### config.mk
export PLATFORM = ihp-sg13g2
export DESIGN_NAME = alu_operand_stage
export DESIGN_NICKNAME = d
export VERILOG_FILES = /design/src/rtl/alu_operand_stage.sv
export SDC_FILE = /design/constraint.sdc
export NUM_CORES = 1
export LEC_CHECK = 0
export BUFFER_PORTS_ARGS = -buffer_cell sg13g2_buf_4
export CAP_MARGIN = 20
export CORE_ASPECT_RATIO = 2
export CORE_UTILIZATION = 30
export CTS_BUF_LIST = sg13g2_buf_16
export DETAILED_ROUTE_END_ITERATION = 10
export RECOVER_POWER = 100
export SETUP_SLACK_MARGIN = 0.02
export SLEW_MARGIN = 20
export SYNTH_ARGS = -nofsm -noshare
export SYNTH_HDL_FRONTEND = slang
export SYNTH_SLANG_ARGS = --single-unit
### constraint.sdc
create_clock -name clk -period 1.6 [get_ports clk]
set_input_delay 0.08 -clock clk [delete_from_list [all_inputs] [get_ports clk]]
set_output_delay 0.08 -clock clk [all_outputs]
set_load 0.005 [all_outputs]
### src/rtl/alu_operand_stage.sv
// ID/EX pipeline register in front of the ALU.
// Captures a decoded instruction, resolves rs/rt through EX/MEM/WB forwarding,
// inserts a single bubble on a load-use hazard, and honours downstream
// stall (hold) and flush (bubble).
//
// Ports:
//   clk, rst            clock; asynchronous active-low reset
//   idValid/idReady     decode handshake (idReady is combinational)
//   id*                 decoded instruction fields and register-file data
//   aluOut              ALU result of the instruction held in this stage
//   mem*/wb*            MEM and WB forwarding sources
//   exStall, flush      downstream hold; kill the instruction being captured
//   exValid, aluInA/B, aluCode, exStoreData, exDstNum, exWrEnable, exIsLoad
//                       registered stage contents presented to the ALU
module alu_operand_stage #(
    parameter int unsigned DATA_WIDTH    = 32,
    parameter int unsigned CODE_WIDTH    = 4,
    parameter int unsigned REG_NUM_WIDTH = 5
) (
    input  logic                     clk,
    input  logic                     rst,
    input  logic                     idValid,
    output logic                     idReady,
    input  logic [CODE_WIDTH-1:0]    idCode,
    input  logic [REG_NUM_WIDTH-1:0] idRsNum,
    input  logic [REG_NUM_WIDTH-1:0] idRtNum,
    input  logic                     idRsUsed,
    input  logic                     idRtUsed,
    input  logic [DATA_WIDTH-1:0]    idRsData,
    input  logic [DATA_WIDTH-1:0]    idRtData,
    input  logic [DATA_WIDTH-1:0]    idImm,
    input  logic                     idUseImm,
    input  logic [REG_NUM_WIDTH-1:0] idDstNum,
    input  logic                     idWrEnable,
    input  logic                     idIsLoad,
    input  logic [DATA_WIDTH-1:0]    aluOut,
    input  logic                     memWrEnable,
    input  logic [REG_NUM_WIDTH-1:0] memDstNum,
    input  logic [DATA_WIDTH-1:0]    memData,
    input  logic                     wbWrEnable,
    input  logic [REG_NUM_WIDTH-1:0] wbDstNum,
    input  logic [DATA_WIDTH-1:0]    wbData,
    input  logic                     exStall,
    input  logic                     flush,
    output logic                     exValid,
    output logic [DATA_WIDTH-1:0]    aluInA,
    output logic [DATA_WIDTH-1:0]    aluInB,
    output logic [CODE_WIDTH-1:0]    aluCode,
    output logic [DATA_WIDTH-1:0]    exStoreData,
    output logic [REG_NUM_WIDTH-1:0] exDstNum,
    output logic                     exWrEnable,
    output logic                     exIsLoad
);

    logic                     hazard;
    logic [DATA_WIDTH-1:0]    fwdRs;
    logic [DATA_WIDTH-1:0]    fwdRt;

    logic                     nxtValid;
    logic [DATA_WIDTH-1:0]    nxtInA;
    logic [DATA_WIDTH-1:0]    nxtInB;
    logic [CODE_WIDTH-1:0]    nxtCode;
    logic [DATA_WIDTH-1:0]    nxtStoreData;
    logic [REG_NUM_WIDTH-1:0] nxtDstNum;
    logic                     nxtWrEnable;
    logic                     nxtIsLoad;

    // Forwarding mux: EX (non-load, valid only) > MEM > WB > register file; r0 is zero.
    function automatic logic [DATA_WIDTH-1:0] fwdSel(
        input logic [REG_NUM_WIDTH-1:0] num,
        input logic [DATA_WIDTH-1:0]    fileData
    );
        logic [DATA_WIDTH-1:0] res;
        if (num == '0)
            res = '0;
        else if (exValid && exWrEnable && !exIsLoad && (exDstNum == num))
            res = aluOut;
        else if (memWrEnable && (memDstNum == num))
            res = memData;
        else if (wbWrEnable && (wbDstNum == num))
            res = wbData;
        else
            res = fileData;
        return res;
    endfunction

    // Load-use detection against the load currently held in this stage.
    always_comb begin
        hazard = exValid && exIsLoad && exWrEnable && (exDstNum != '0) &&
                 ((idRsUsed && (idRsNum == exDstNum)) ||
                  (idRtUsed && (idRtNum == exDstNum)));
        fwdRs  = fwdSel(idRsNum, idRsData);
        fwdRt  = fwdSel(idRtNum, idRtData);
    end

    assign idReady = !exStall && !hazard;

    // Next-state selection: flush > stall(hold) > hazard > capture > bubble.
    // Bubbles clear only the control bits; data registers keep their value.
    always_comb begin
        nxtValid     = exValid;
        nxtInA       = aluInA;
        nxtInB       = aluInB;
        nxtCode      = aluCode;
        nxtStoreData = exStoreData;
        nxtDstNum    = exDstNum;
        nxtWrEnable  = exWrEnable;
        nxtIsLoad    = exIsLoad;
        if (flush || (!exStall && (hazard || !idValid))) begin
            nxtValid    = 1'b0;
            nxtWrEnable = 1'b0;
            nxtIsLoad   = 1'b0;
        end else if (!exStall) begin
            nxtValid     = 1'b1;
            nxtInA       = fwdRs;
            nxtInB       = idUseImm ? idImm : fwdRt;
            nxtCode      = idCode;
            nxtStoreData = fwdRt;
            nxtDstNum    = idDstNum;
            nxtWrEnable  = idWrEnable;
            nxtIsLoad    = idIsLoad;
        end
    end

    // Stage register.
    always_ff @(posedge clk or negedge rst) begin
        if (!rst) begin
            exValid     <= 1'b0;
            aluInA      <= '0;
            aluInB      <= '0;
            aluCode     <= '0;
            exStoreData <= '0;
            exDstNum    <= '0;
            exWrEnable  <= 1'b0;
            exIsLoad    <= 1'b0;
        end else begin
            exValid     <= nxtValid;
            aluInA      <= nxtInA;
            aluInB      <= nxtInB;
            aluCode     <= nxtCode;
            exStoreData <= nxtStoreData;
            exDstNum    <= nxtDstNum;
            exWrEnable  <= nxtWrEnable;
            exIsLoad    <= nxtIsLoad;
        end
    end

endmodule

### ihp-sg13g2_excerpts/config.mk
# Some lines of ihp-sg13g2/config.mk
# A value set with ?= is a default, which the design's own settings replace.
export DONT_USE_CELLS += \
sg13g2_lgcp_1 \
sg13g2_sighold \
sg13g2_slgcp_1 \
sg13g2_dfrbp_2
export IO_PLACER_V ?= Metal2
export IO_PLACER_H ?= Metal3
export MIN_ROUTING_LAYER    ?= Metal2
export MAX_ROUTING_LAYER    ?= Metal5
### ihp-sg13g2_excerpts/tech.lef
# Some lines of ihp-sg13g2/lef/sg13g2_tech.lef
LAYER Metal1
  TYPE ROUTING ;
  DIRECTION HORIZONTAL ;
  PITCH 0.42 ;
  WIDTH 0.16 ;
END Metal1
LAYER Metal2
  TYPE ROUTING ;
  DIRECTION VERTICAL ;
  PITCH 0.48 ;
  WIDTH 0.20 ;
END Metal2
LAYER Metal3
  TYPE ROUTING ;
  DIRECTION HORIZONTAL ;
  PITCH 0.42 ;
  WIDTH 0.20 ;
END Metal3
LAYER Metal4
  TYPE ROUTING ;
  DIRECTION VERTICAL ;
  PITCH 0.48 ;
  WIDTH 0.20 ;
END Metal4
LAYER Metal5
  TYPE ROUTING ;
  DIRECTION HORIZONTAL ;
  PITCH 0.42 ;
  WIDTH 0.20 ;
END Metal5
# Some lines of ihp-sg13g2/lef/sg13g2_stdcell.lef
SITE CoreSite
  CLASS CORE ;
  SIZE 0.48 BY 3.78 ;
END CoreSite
### ihp-sg13g2_excerpts/setRC.tcl
# Some lines of ihp-sg13g2/setRC.tcl
# Resistance in kohm and capacitance in pF, per um of wire. Final timing uses extracted values instead.
set_layer_rc -layer Metal2 -resistance 2.53519E-03 -capacitance 1.69121E-04
set_layer_rc -layer Metal3 -resistance 1.54329E-03 -capacitance 1.82832E-04
set_layer_rc -layer Metal4 -resistance 6.31424E-04 -capacitance 1.66454E-04
set_layer_rc -layer Metal5 -resistance 6.84051E-04 -capacitance 8.57431E-05
set_wire_rc -signal -resistance 2.07259E-03 -capacitance 1.73072E-04
set_wire_rc -clock -resistance 2.48603E-03 -capacitance 1.44812E-04
### ihp-sg13g2_excerpts/cells.lib
/* An excerpt, not the whole library; the values are those that the flow read. Cells: for some kinds
   of gate, the type with the most instances after synthesis of run 1. It also covers part of the
   worst setup path after synthesis of run 1. Delay tables are given for some arcs of that path. Of
   an arc's conditions, only those that set its delay on the path are kept. Other cells, attributes
   and tables are omitted. */
/* ihp-sg13g2/lib/sg13g2_stdcell_typ_1p20V_25C.lib */
library (sg13g2_stdcell_typ_1p20V_25C) {
  delay_model : table_lookup;
  capacitive_load_unit (1,pf);
  leakage_power_unit : "1pW";
  time_unit : "1ns";
  voltage_unit : "1V";
  input_threshold_pct_fall : 50;
  input_threshold_pct_rise : 50;
  nom_temperature : 25;
  nom_voltage : 1.2;
  output_threshold_pct_fall : 50;
  output_threshold_pct_rise : 50;
  slew_lower_threshold_pct_fall : 20;
  slew_lower_threshold_pct_rise : 20;
  slew_upper_threshold_pct_fall : 80;
  slew_upper_threshold_pct_rise : 80;
  operating_conditions (sg13g2_stdcell_typ_1p20V_25C) {
    process : 1;
    temperature : 25;
    voltage : 1.2;
  }
  lu_table_template (TIMING_DELAY_7x7ds1) {
    variable_1 : input_net_transition;
    variable_2 : total_output_net_capacitance;
  }
  cell (sg13g2_dfrbpq_1) {
    area : 48.9888;
    cell_leakage_power : 510.516;
    pin (Q) {
      direction : "output";
      function : "IQ";
      max_capacitance : 0.3;
    }
    pin (CLK) {
      direction : "input";
      capacitance : 0.00276968;
    }
    pin (D) {
      direction : "input";
      capacitance : 0.00141962;
    }
    pin (RESET_B) {
      direction : "input";
      capacitance : 0.00508666;
    }
    ff (IQ,IQN) {
      clear : "RESET_B'";
      clocked_on : "CLK";
      next_state : "D";
    }
  }
  cell (sg13g2_mux2_1) {
    area : 18.144;
    cell_leakage_power : 246.339;
    pin (X) {
      direction : "output";
      function : "(!S*A0)+(S*A1)";
      max_capacitance : 0.3;
    }
    pin (A0) {
      direction : "input";
      capacitance : 0.00278055;
    }
    pin (A1) {
      direction : "input";
      capacitance : 0.00288461;
    }
    pin (S) {
      direction : "input";
      capacitance : 0.00505031;
    }
  }
  cell (sg13g2_nand2_1) {
    area : 7.2576;
    cell_leakage_power : 81.2456;
    pin (Y) {
      direction : "output";
      function : "!(A*B)";
      max_capacitance : 0.3;
    }
    pin (A) {
      direction : "input";
      capacitance : 0.00288593;
    }
    pin (B) {
      direction : "input";
      capacitance : 0.00297812;
    }
  }
  cell (sg13g2_o21ai_1) {
    area : 9.072;
    cell_leakage_power : 126.64;
    pin (Y) {
      direction : "output";
      function : "!((A1+A2)*B1)";
      max_capacitance : 0.3;
      timing () {
        related_pin : "A1";
        timing_sense : negative_unate;
        timing_type : combinational;
        cell_rise (TIMING_DELAY_7x7ds1) {
          index_1 ("0.0186, 0.0966, 0.174, 0.3294, 0.6408, 1.263, 2.5074");
          index_2 ("0.001, 0.0234, 0.039, 0.0648, 0.108, 0.18, 0.3");
          values ( \
            "0.0668415, 0.223627, 0.330984, 0.508018, 0.804765, 1.29807, 2.12143", \
            "0.0953483, 0.256032, 0.363672, 0.540956, 0.837477, 1.33134, 2.15476", \
            "0.113884, 0.283765, 0.391799, 0.569293, 0.86581, 1.36012, 2.18272", \
            "0.14018, 0.334521, 0.447091, 0.626565, 0.923634, 1.41808, 2.24234", \
            "0.177062, 0.419033, 0.545726, 0.737104, 1.04045, 1.5361, 2.35958", \
            "0.230108, 0.545586, 0.69841, 0.92049, 1.25197, 1.76604, 2.59242", \
            "0.311662, 0.729801, 0.929623, 1.20332, 1.59581, 2.17108, 3.04503" \
          );
        }
      }
    }
    pin (A1) {
      direction : "input";
      capacitance : 0.00337155;
    }
    pin (A2) {
      direction : "input";
      capacitance : 0.0033406;
    }
    pin (B1) {
      direction : "input";
      capacitance : 0.00320963;
    }
  }
  cell (sg13g2_xnor2_1) {
    area : 14.5152;
    pin (Y) {
      direction : "output";
      function : "!(A^B)";
      max_capacitance : 0.3;
      timing () {
        related_pin : "B";
        timing_sense : positive_unate;
        timing_type : combinational;
        when : "A";
        cell_rise (TIMING_DELAY_7x7ds1) {
          index_1 ("0.0186, 0.0966, 0.174, 0.3294, 0.6408, 1.263, 2.5074");
          index_2 ("0.001, 0.0234, 0.039, 0.0648, 0.108, 0.18, 0.3");
          values ( \
            "0.0680719, 0.134896, 0.177704, 0.248856, 0.36832, 0.567506, 0.899342", \
            "0.100331, 0.168662, 0.211868, 0.283028, 0.402285, 0.601294, 0.933372", \
            "0.121679, 0.190904, 0.234317, 0.305513, 0.424818, 0.623668, 0.955764", \
            "0.151833, 0.223555, 0.266759, 0.337825, 0.457747, 0.656362, 0.988317", \
            "0.193827, 0.272249, 0.315637, 0.386263, 0.505466, 0.704191, 1.03646", \
            "0.248798, 0.339586, 0.384086, 0.45566, 0.573466, 0.77121, 1.1025", \
            "0.320612, 0.432492, 0.480335, 0.552726, 0.672576, 0.87284, 1.20327" \
          );
        }
      }
    }
    pin (A) {
      direction : "input";
      capacitance : 0.00562179;
    }
    pin (B) {
      direction : "input";
      capacitance : 0.00508831;
    }
  }
}
==> Word-level counts from Yosys, hierarchy flattened <==
Cells that the tools add are included.
{ "totals": {"register_bits": 108, "latchBits": 0, "ramBits": 0, "rom_bits": 0, "inputBits": 233, "output_inout_bits": 109, "elab_cells": 61, "n_memories": 0} }
{ "classes": {"add_sub_neg": 0, "n_mul": 0, "div": 0, "n_lt_le_gt_ge": 0, "eq_ne": 9, "shift": 0, "mux": 15, "n_bitwise": 2, "reduce_logical": 27} }
{ "ops": {"columns": ["op", "n"], "rows": [
  ["$mux W32", 9],
  ["$eq A5 B5 Y1", 8],
  ["$logic_and A1 B1 Y1", 16],
  ["$logic_not A5 Y1", 2],
  ["$mux W1", 6],
  ["$reduce_bool A5 Y1", 1],
  ["$logic_not A1 Y1", 4],
  ["$logic_or A1 B1 Y1", 3],
  ["$ne A2 B1 Y1 const B", 1],
  ["$not A1 Y1", 2],
  ["$reduce_and A2 Y1", 1]
]} }

==> Depth between registers and ports, before layout <==
Gate-level depths: netlist of run 1.
{ "logic_depth": {"depth_word": 9, "ltp_mapped": 9, "ltp_nobuf": 6} }

==> Worst setup path after synthesis of run 1 <==
Ideal clock, no wire load.
{ "synth_path": {"path_type": "reg2reg", "from": "reg exDstNum[4]", "to": "reg aluInB[10]", "setup_ns": 0.124, "arrival_ns": 1.123, "required_time_ns": 1.476, "setup_slack_ns": 0.353, "path_stages_with_launch": 10, "n_path_buf": 3, "period_less_slack_ns": 1.247, "cell_sequence": "dfrbpq_1 -> xnor2_1 -> and3_1 -> a22oi_1 -> o21ai_1 -> buf_8 -> or2_1 -> buf_8 -> buf_16 -> o21ai_1"} }
{ "synth_via": {"elab_chain_cells": 9, "elab_cells_between_ends": 18, "cone_classes": "eq/ne: 3; mux: 3; bitwise: 1; reduce/logical: 11"} }
{ "synth_rtl": {"columns": ["element", "line_no", "source"], "rows": [
  ["start, declared", "50", "output logic [REG_NUM_WIDTH-1:0] exDstNum,"],
  ["start signal, assigned", "142", "exDstNum <= nxtDstNum;"],
  ["$eq A5 B5 Y1, on equally long branches", "90, 76, 91", null],
  ["$logic_and A1 B1 Y1, on equally long branches", "90, 91", null],
  ["$logic_or A1 B1 Y1", "90", "((idRsUsed && (idRsNum == exDstNum)) ||"],
  ["$logic_and A1 B1 Y1", "89", "hazard = exValid && exIsLoad && exWrEnable && (exDstNum != '0) &&"],
  ["$logic_or A1 B1 Y1", "109", "if (flush || (!exStall && (hazard || !idValid))) begin"],
  ["$logic_and A1 B1 Y1", "109", null],
  ["$logic_or A1 B1 Y1", "109", null],
  ["$not A1 Y1 (no line)", null, null],
  ["$reduce_and A2 Y1 (no line)", null, null],
  ["end signal, assigned", "139", "aluInB <= nxtInB;"],
  ["end, declared", "47", "output logic [DATA_WIDTH-1:0] aluInB,"]
]} }
Parallel ways exist; a longest one is shown, timed or not.
A chain may end at the register's enable or synchronous reset.

==> Worst setup path in the final report of run 1 <==
{ "layout_path": {"from": "reg exDstNum[2]", "to": "reg exStoreData[31]"} }
{ "layout_via": {"elab_chain_cells": 9, "elab_cells_between_ends": 17, "cone_classes": "eq/ne: 3; mux: 2; bitwise: 1; reduce/logical: 11"} }
{ "layout_rtl": {"columns": ["element", "line_no", "source"], "rows": [
  ["$eq A5 B5 Y1, on equally long branches", "90, 76, 91", null],
  ["$logic_and A1 B1 Y1, on equally long branches", "90, 91", null],
  ["$logic_or A1 B1 Y1", "90", null],
  ["$logic_and A1 B1 Y1", "89", null],
  ["$logic_or A1 B1 Y1", "109", null],
  ["$logic_and A1 B1 Y1", "109", null],
  ["$logic_or A1 B1 Y1", "109", null],
  ["$not A1 Y1 (no line)", null, null],
  ["$reduce_and A2 Y1 (no line)", null, null],
  ["end signal, assigned", "141", "exStoreData <= nxtStoreData;"],
  ["end, declared", "49", "output logic [DATA_WIDTH-1:0] exStoreData,"]
]} }
Parallel ways exist; a longest one is shown, timed or not.

==> The excerpt's cells in the synthesized netlist of run 1 <==
{ "synth_cell_usage": {"columns": ["cell_type", "n", "total_area_um2"], "rows": [
  ["dfrbpq_1", 108, 5290.8],
  ["mux2_1", 105, 1905.1],
  ["nand2_1", 100, 725.8],
  ["o21ai_1", 99, 898.1],
  ["xnor2_1", 6, 87.1],
  ["types not in the excerpt (24)", 392, 4398.1],
  ["total", 810, 13305.0]
]} }

==> Slew, load and delay along the worst setup path after synthesis of run 1 <==
Ideal clock, no wire load.
{ "synth_launch": {"path_type": "reg2reg", "launch_clk_at_ns": 0.0000} }
{ "synth_path_arcs": {"columns": ["cell_type", "arc", "edge_in_out", "in_slew_ns", "fanout", "load_pF", "arc_delay_ns"], "rows": [
  ["dfrbpq_1", "CLK->Q", "rise->rise", 0.0000, 5, 0.0218, 0.2078],
  ["xnor2_1", "B->Y", "rise->rise", 0.0970, 2, 0.0051, 0.1129],
  ["and3_1", "B->X", "rise->rise", 0.0834, 1, 0.0032, 0.1319],
  ["a22oi_1", "A2->Y", "rise->fall", 0.0335, 3, 0.0096, 0.0913],
  ["o21ai_1", "A1->Y", "fall->rise", 0.0892, 1, 0.0087, 0.1478],
  ["buf_8", "A->X", "rise->rise", 0.1358, 6, 0.0545, 0.1277],
  ["or2_1", "B->X", "rise->rise", 0.0449, 1, 0.0087, 0.0864],
  ["buf_8", "A->X", "rise->rise", 0.0470, 5, 0.0589, 0.0924],
  ["buf_16", "A->X", "rise->rise", 0.0434, 10, 0.0347, 0.0747],
  ["o21ai_1", "A1->Y", "rise->fall", 0.0237, 1, 0.0014, 0.0500]
]} }
{ "synth_path_end": {"arrival_ns": 1.1228, "required_time_ns": 1.4759, "setup_slack_ns": 0.3531} }

==> results of run 1 <==
## per-stage QoR
stage	util, %	instances	area (sq um)
final	45.2	1295	19800
after global routing	45.2	1295	19800
after CTS	45.0	1279	19700
after detailed placement	43.1	1256	18800
after global placement	43.1	1255	18800
after floorplan	-	810	13300
## report_power, final
part / total (mW) / internal, mW / switching [mW]
registers: 4.41 / 4.25 / 0.157
clock network: 2.36 / 1.54 / 0.814
logic: 1.76 / 1.03 / 0.735
total: 8.53 / 6.82 / 1.71
## what timing repair did
action / in CTS / in global routing
endpoints found under the setup margin: 56 / 72
pin swaps: 6 / 15
gates resized for setup: 7 / 26
setup buffers: 2 / 11
endpoints found under the hold margin: 0 / 5
hold buffers: 0 / 5
## metal layers
metal / track usage, % / routed length (microns) / part of all wire, %
Metal5: 0 / 0 / 0
Metal4: 0.451 / 1900 / 4.0
Metal3: 13.8 / 18500 / 39
Metal2: 27.4 / 26500 / 57
## final cells by class
cell class | count | area [sq um]
fillers | 2709 | 24000
repair buffers | 533 | 6770
multi-input cells | 592 | 6680
flip-flops and latches | 108 | 5300
clock buffers | 17 | 771
inverters | 41 | 225
clock inverters | 4 | 21.8
## flip-flops by register name, summed over array words and instances (netlist names)
name	flops
aluInA	32
aluInB	32
exStoreData	32
exDstNum	5
aluCode	4
exIsLoad	1
exValid	1
exWrEnable	1
## worst max path at each step
stage / from / to / slack [ns] / depth (start not counted)
after CTS: exDstNum[3]$_DFFE_PN0P_ / exStoreData[26]$_DFFE_PN0P_ / 0.02 / 9
after global routing: exDstNum[4]$_DFFE_PN0P_ / aluInB[20]$_DFFE_PN0P_ / -0.002 / 9
after floorplan: exDstNum[4]$_DFFE_PN0P_ / aluInB[10]$_DFFE_PN0P_ / 0.35 / 9
after detailed placement: idRtNum[0] / exStoreData[16]$_DFFE_PN0P_ / -0.12 / 11
after global placement: idRtNum[0] / exStoreData[5]$_DFFE_PN0P_ / -0.09 / 11
final: exDstNum[2]$_DFFE_PN0P_ / exStoreData[31]$_DFFE_PN0P_ / 0.04 / 7
## Yosys cell counts (4+ instances only)
cell | count | area share [%]
or3_1 | 32 | 3.1
inv_1 | 41 | 1.7
xor2_1 | 24 | 2.6
and3_1 | 37 | 3.5
o21ai_1 | 99 | 6.8
and2_1 | 35 | 2.4
buf_1 | 17 | 0.93
nor2_1 | 65 | 3.5
nor4_1 | 7 | 0.57
buf_4 | 9 | 0.98
nand2_1 | 100 | 5.5
mux2_1 | 105 | 14
nor3_1 | 33 | 2.3
a221oi_1 | 33 | 3.6
dfrbpq_1 | 108 | 40
buf_2 | 16 | 1.1
xnor2_1 | 6 | 0.65
buf_16 | 4 | 1.4
buf_8 | 23 | 4.1
## critical path, delay by kind of cell (launching register included)
kind                      cells  cell delay (ns)
AOI/OAI and AO/OA             2             0.57
and+or+nand+nor               3             0.44
DFF                           1             0.20
buffers and inverters         1             0.13
xor gates and xnor gates      1             0.11
## cell families after synthesis
kind of cell / Yosys count / synth area share, %
AO/OA/AOI/OAI: 134 / 10.5
XOR/XNOR: 30 / 3.27
buffers and inverters: 110 / 10.1
flip-flops: 108 / 39.8
multiplexers: 105 / 14.3
AND/OR/NAND/NOR: 323 / 22.0
==> results.yml, run 1 <==
route:
  wire_per_inst_microns: 36.2
  drtIter0Drc: 541
  drt-pass1-iter-count: 4
  drtAntennaViolNets: 0
  vias_per_cell: 5.94
  vias: 7688
  postRouteWirelength_microns: 46900
  remaining_drc_errors: 0
finish:
  nets: 1526
  diodes: 0
  layout.cells.most_common_list: "252 x buf_4, 136 x buf_1, 105 x mux2_1, 103 x dfrbpq_1"
  final_common_cell: "buf_4"
  area_delta_synth_final_pct: 48.5
  drive_gt1_share_pct: 26.1
sta:
  hold_slack_ns: 0.0558
  drv_fanout: 1
  finalSetupTns_ns: 0
  finalHoldViolCount: 0
  min_period_ns: 1.56
  fin_skew_ns: 0.0220
  rsz0062_at_grt: "yes"
  slew_violations: 0
  fin_ws_ns: 0.0376
  period_share_pct: 97.7
  finalSetupViolCount: 0
  worst_pin_slew_ns: 0.515
  fmax_mhz: 640
  relSlewSlack_pct: 79.5
power:
  irDropWorstVdd_v: 0.0152
  total_power_mw: 8.53
  p_leak_nw: 1630
  power_density_nw_per_um2: 431
critical_path:
  cp_slowest_stage_delay_ns: 0.46
  critical_path_class: "flop to flop"
  reg2reg_from: "exDstNum[2]$_DFFE_PN0P_"
  cp_max_fo: 5
  crit_top_cell: "nor3_2"
  required_ns: 1.70
  endpoint_kind: "flop"
  reg2reg_to: "exStoreData[31]$_DFFE_PN0P_"
  slowest_stage: "a221oi_1"
  rr_worst_depth: 7
  crit_arrival_ns: 1.66
  crit_chain: "xor2_1, nor3_2, and4_2, nor3_2, buf_1, a221oi_1, o21ai_1"
  rrSetupSlack_ns: 0.04
  crit_path_start_kind: "flop"
floorplanning:
  tapCellCount: 0
  rows: 78
  die_area_sq_um: 61200
  dieWidth_microns: 184
  initial_utilization_pct: 30.4
  die_h_microns: 333
  core_area_sq_um: 43700
  io_pins: 342
yosys:
  ys_ff_latch: 108
  synth.yosys.seq_area_share_pct: 39.8
  netlist_area_sq_um: 13300
  ys.flop_type: "dfrbpq_1"
  postSynthCellCount: 810
  synth_cell_types: 29
  synth_nets: 1043
  yosysWarnings: 1
  syn_area_per_cell_sq_um: 16.4
job:
  maxCapViolations: 0
worst_hold_path:
  hold_path_depth: 2
  hp-class: "input port to flop"
  whs_endpoint: "exDstNum[0]$_DFFE_PN0P_"
  hp-start: "idDstNum[0]"
place:
  hpwl_microns: 40700
  gp_congestion: 0.594
  post-place-ws_ns: -0.122
  port_buffers: 341
clocking:
  cts_max_level: 4
  cts_tree: "done"
  clock_sinks: 108
  clockBufferDepth: 2
  cts_root_buffer: "buf_16"
  numCtsBuffers: 17
  clk_pin_slew_worst_paths_ns: 0.03
  clk-insertion-delay-late_ns: 0.23
global_route:
  grt_pass1_wl_microns: 65300
  antenna_found_initial: 0
  grt_pass1_vias: 7749
  grtUsageTotal_pct: 10.1
  grt_max_degree: 17
  grt-ovfl-total: 0
outcome:
  run_status: "finished with violations"
  violations: "max-fanout violations"
Note: power is estimated with default switching activity, not from simulation.
==> inputs of run 2 (changes only) <==
--- a/config.mk
+++ b/config.mk
@@ -9,4 +9,5 @@
 export CAP_MARGIN = 20
 export CORE_ASPECT_RATIO = 2
+export CORE_MARGIN = 22
 export CORE_UTILIZATION = 30
 export CTS_BUF_LIST = sg13g2_buf_16
@@ -14,5 +15,5 @@
 export RECOVER_POWER = 100
 export SETUP_SLACK_MARGIN = 0.02
-export SLEW_MARGIN = 20
+export SLEW_MARGIN = 25
 export SYNTH_ARGS = -nofsm -noshare
 export SYNTH_HDL_FRONTEND = slang
==> constraint.sdc (replaced) <==
create_clock -name clk -period 1.6 [get_ports clk]
set_input_delay 0.32 -clock clk [delete_from_list [all_inputs] [get_ports clk]]
set_output_delay 0.32 -clock clk [all_outputs]
set_load 0.005 [all_outputs]
==> results.yml, run 2 (same netlist as run 1, synthesis figures left out) <==
finish:
  drive_gt1_share_pct: 30.0
  fin_area_sq_um: 20900
  diodes: 0
  reg_top3: "aluInA: 32 flops, aluInB: 32 flops, exStoreData: 32 flops"
  nets: 1560
  final_common_cell: "buf_4"
  nFillCells: 2628
  layout.cells.most_common_list: "256 x buf_4, 130 x buf_1, 105 x mux2_1, 101 x dfrbpq_1, 99 x o21ai_1"
  fin_cells: 1329
  area_delta_synth_final_pct: 56.7
  finish.utilization_pct: 47.5
global_route:
  grt_max_degree: 17
  grt-ovfl-total: 0
  antenna_found_initial: 0
  grt_pass1_vias: 7916
  grt_pass1_wl_microns: 70000
  grtUsageTotal_pct: 10.2
clocking:
  clk-insertion-delay-late_ns: 0.22
  cts_root_buffer: "buf_16"
  cts_max_level: 4
  clock_sinks: 108
  numCtsBuffers: 17
  clk_pin_slew_worst_paths_ns: 0.03
  clockBufferDepth: 2
  post_cts_hold_buffer_count: 0
  cts_tree: "done"
critical_path:
  crit_path_start_kind: "input port"
  required_ns: 1.70
  endpoint_kind: "flop"
  cp_max_fo: 8
  crit_arrival_ns: 1.70
  critPathTopFamily: "buffers and inverters"
  slowest_stage: "a221oi_1"
  crit_chain: "buf_16, buf_8, xor2_1, nor4_2, and3_1, nor3_2, buf_8, buf_8, buf_4, a221oi_1, buf_2, o21ai_1"
  cp_slowest_stage_delay_ns: 0.27
  crit_top_cell: "buf_8"
  path_buf_inv: 6
  critical_path_class: "input port to flop"
floorplanning:
  rows: 78
  die_h_microns: 342
  die_area_sq_um: 65900
  tapCellCount: 0
  dieWidth_microns: 193
  core_area_sq_um: 43900
  initial_utilization_pct: 30.3
  io_pins: 342
place:
  gp_congestion: 0.601
  dpl-instance-area_sq_um: 19600
  hpwl_microns: 44000
  dp_cells: 1281
  port_buffers: 341
worst_hold_path:
  hp-class: "input port to flop"
route:
  vias_per_cell: 5.99
  postRouteWirelength_microns: 51400
  vias: 7955
  drtIter0Drc: 487
  remaining_drc_errors: 0
  drtAntennaViolNets: 0
  drt-pass1-iter-count: 4
  wire_per_inst_microns: 38.7
power:
  p_int_mw: 6.89
  pwr-share-clk_pct: 27.8
  power_frac_comb_pct: 21.5
  netSwitchingFraction_pct: 20.9
  p_leak_nw: 1610
  seq_power_share_pct: 50.7
  total_power_mw: 8.72
  irDropWorstVdd_v: 0.0121
  power_density_nw_per_um2: 418
  power.switching_mw: 1.82
sta:
  fin_skew_ns: 0.00353
  slew_violations: 0
  drv_fanout: 1
  min_period_ns: 1.60
  finalHoldViolCount: 0
  fmax_mhz: 625
  worst_pin_slew_ns: 0.307
  rsz0062_at_grt: "yes"
  period_share_pct: 100
  relSlewSlack_pct: 87.7
  finalSetupViolCount: 0
outcome:
  run_status: "finished with violations"
  violations: "max-fanout violations"
job:
  maxCapViolations: 0
run 2: changes by cell type in the layout (fill, tap and decap cells not counted), sizes merged:
cell         before  now
buf             462  512
dlygate4sd2      83   72
dlygate4sd3       5    0
run 2: repair_timing:
item / CTS / global route
pin swaps: 10 / 24
endpoints found under the setup margin: 36 / 64
setup buffers: 7 / 22
resized for setup: 20 / 39
run 2: worst register-to-register path, stage delays in order, from the launching register on:
cell      delay, ns
dfrbpq_1       0.19
nand3b_1       0.15
inv_1          0.08
and4_2         0.23
nor3_2         0.06
buf_8          0.09
buf_8          0.09
buf_4          0.07
a221oi_1       0.27
buf_2          0.16
o21ai_1        0.06
run 2: final timing paths:
path | slack (ns) | start | cells after the start | endpoint
worst max register to register | 0.03 | exIsLoad$_DFFE_PN0P_ | 10 | exStoreData[5]$_DFFE_PN0P_
worst max-delay path | 0.0004 | idRtNum[0] | 12 | exStoreData[5]$_DFFE_PN0P_
max in group asynchronous | 0.46 | rst | 3 | exStoreData[1]$_DFFE_PN0P_
worst min register to register | 0.28 | aluInA[7]$_DFFE_PN0P_ | 2 | aluInA[7]$_DFFE_PN0P_
worst min-delay path | 0.27 | idWrEnable | 3 | exWrEnable$_DFFE_PN0P_
min in group asynchronous | 0.53 | rst | 1 | aluInA[25]$_DFFE_PN0P_
run 2: cell type report:
class	instances	area, sq um	share of cell area, %
repair buffers	567	7830	37.6
multi-input cells	592	6700	32.1
flip-flops and latches	108	5300	25.4
inverters	41	223	1.07
clock inverters	4	21.8	0.104
clock buffers	17	771	3.70
run 2: routing by layer:
metal	GRT usage (%)	wire, microns	vias to the layer above
Metal5	0	0	-
Metal3	13.9	20400	315
Metal4	0.693	3150	0
Metal2	27.7	27900	3715
Metal1	-	-	3925
run 2: through the flow:
| step | setup WS [ns] | hold slack, ns | setup TNS [ns] |
|---|---|---|---|
| global route | -0.0349 | 0.236 | -0.356 |
| detailed placement | -0.335 | 0.278 | -20.08 |
| floorplan | 0.178 | 0.270 | 0 |
| finish | 0.000410 | 0.270 | 0 |
| CTS | 0.0197 | 0.230 | 0 |
| global placement | -0.309 | 0.274 | -16.51 |
run 2: power by group through the flow:
stage | combinational (mW) | sequential [mW] | clock (mW)
2_1_floorplan | 0.621 | 4.43 | 0
3_3_place_gp | 1.94 | 4.48 | 0
3_5_place_dp | 1.96 | 4.48 | 0
4_1_cts | 1.98 | 4.47 | 2.45
5_1_grt | 2.03 | 4.46 | 2.55
6_report | 1.87 | 4.42 | 2.42
==> inputs of run 3 (changes only) <==
Settings changed: PLACE_DENSITY from default to 0.51.
==> results.yml, run 3 (same netlist as run 1, synthesis figures left out) <==
outcome:
  run_status: "finished with violations"
  violations: "max-fanout violations"
power:
  p_leak_nw: 1600
  power_density_nw_per_um2: 417
  irDropWorstVdd_v: 0.0172
clocking:
  cts_root_buffer: "buf_16"
  cts_max_level: 4
  numCtsBuffers: 17
  clk-insertion-delay-late_ns: 0.23
  clk_pin_slew_worst_paths_ns: 0.03
  clockBufferDepth: 2
  post_cts_hold_buffer_count: 0
  cts_tree: "done"
  clock_sinks: 108
critical_path:
  rrSetupSlack_ns: 0.04
  reg2reg_to: "exStoreData[4]$_DFFE_PN0P_"
  rr_worst_depth: 9
  reg2reg_from: "exDstNum[1]$_DFFE_PN0P_"
  cp_slowest_stage_delay_ns: 0.32
  cp_max_fo: 7
  crit_arrival_ns: 1.70
  crit_chain: "buf_16, xor2_1, nor4_2, and3_1, buf_8, buf_16, mux2_1, a221oi_1, buf_2, o21ai_1"
  slowest_stage: "a221oi_1"
  required_ns: 1.71
  critical_path_class: "input port to flop"
  crit_top_cell: "buf_16"
  crit_path_start_kind: "input port"
  endpoint_kind: "flop"
route:
  vias: 7614
  vias_per_cell: 5.74
  drtAntennaViolNets: 0
  wl_metal2_microns: 28000
  drtIter0Drc: 414
  wire_per_inst_microns: 37.6
  drt-pass1-iter-count: 5
  wl_metal4_microns: 1450
  remaining_drc_errors: 0
  postRouteWirelength_microns: 49900
  wl_metal3_microns: 20500
floorplanning:
  die_h_microns: 342
  dieWidth_microns: 193
  initial_utilization_pct: 30.3
  rows: 78
  core_area_sq_um: 43900
  die_area_sq_um: 65900
  tapCellCount: 0
  io_pins: 342
worst_hold_path:
  whs_endpoint: "aluInA[10]$_DFFE_PN0P_"
  hp-class: "flop to flop"
  hp-start: "aluInA[10]$_DFFE_PN0P_"
  hold_path_depth: 2
finish:
  final_common_cell: "buf_4"
  fin_area_sq_um: 20700
  diodes: 0
  reg_top3: "aluInA: 32 flops, aluInB: 32 flops, exStoreData: 32 flops"
  area_delta_synth_final_pct: 55.7
  finish.utilization_pct: 47.2
  nets: 1558
  drive_gt1_share_pct: 29.4
  nFillCells: 2703
  layout.cells.most_common_list: "254 x buf_4, 130 x buf_1, 105 x mux2_1, 104 x dfrbpq_1, 100 x nand2_1"
place:
  hpwl_microns: 42900
  dpl-instance-area_sq_um: 19500
  post-place-ws_ns: -0.337
  gp_congestion: 0.599
  port_buffers: 341
sta:
  hold_slack_ns: 0.277
  fin_skew_ns: 0.00763
  worst_pin_slew_ns: 0.351
  period_share_pct: 99.2
  drv_fanout: 1
  finalSetupViolCount: 0
  finalHoldViolCount: 0
  slew_violations: 0
  fin_ws_ns: 0.0124
  min_period_ns: 1.59
  fmax_mhz: 630
  relSlewSlack_pct: 86.0
  rsz0062_at_grt: "yes"
job:
  maxCapViolations: 0
global_route:
  grt-ovfl-total: 0
  grtUsageTotal_pct: 10.0
  grt_pass1_vias: 8081
  grt_pass1_wl_microns: 68700
  grt_max_degree: 17
  antenna_found_initial: 0
[run 3: layout make-up]
cell class | instances | area (sq um) | area share, %
Timing Repair Buffer | 565 | 7690 | 37.1
Multi-Input combinational cell | 592 | 6710 | 32.4
Clock buffer | 17 | 771 | 3.72
Sequential cell | 108 | 5300 | 25.6
Inverter | 41 | 225 | 1.09
Clock inverter | 4 | 21.8 | 0.105
[run 3: worst max-delay path: cells and delay by family]
kind	cells	cell delay (ns)
muxes	1	0.15
AOI/OAI and AO/OA	2	0.37
xor gates and xnor gates	1	0.11
and+or+nand+nor	2	0.31
buffers and inverters	4	0.42
[run 3: metrics by stage]
stage,TNS (ns),std cells,power [mW]
detailed placement,-14.11,1279,6.41
global route,-0.299,1327,9.02
global placement,-13.88,1279,6.39
finish,0,1327,8.65
CTS,0,1305,8.86
floorplan,0,810,5.05
[run 3: worst max-delay path by stage]
stage,startpoint,endpoint,slack (ns),depth (start not counted)
3_5_place_dp,idRtNum[0],exStoreData[5]$_DFFE_PN0P_,-0.34,10
2_1_floorplan,idRtNum[2],aluInB[0]$_DFFE_PN0P_,0.18,8
3_3_place_gp,idRtNum[2],exStoreData[5]$_DFFE_PN0P_,-0.32,12
6_report,wbDstNum[2],exStoreData[4]$_DFFE_PN0P_,0.01,10
4_1_cts,exDstNum[2]$_DFFE_PN0P_,exStoreData[5]$_DFFE_PN0P_,0.02,9
5_1_grt,wbDstNum[2],exStoreData[5]$_DFFE_PN0P_,-0.05,10
[run 3: repair_timing]
item	in CTS	in global routing
setup buffers	6	23
resized for setup	10	36
pin swaps	7	30
endpoints found under the setup margin	5	94
[run 3: per-layer routing]
metal / part of all wire, % / track usage [%]
Metal4: 2.9 / 0.235
Metal3: 41 / 14.5
Metal2: 56 / 26.7
Metal5: 0 / 0
[run 3: where the power goes]
part / internal (mW) / switching, mW / total (mW)
Sequential: 4.25 / 0.161 / 4.41
Combinational: 1.08 / 0.750 / 1.83
Clock: 1.54 / 0.862 / 2.40
Total: 6.88 / 1.77 / 8.65
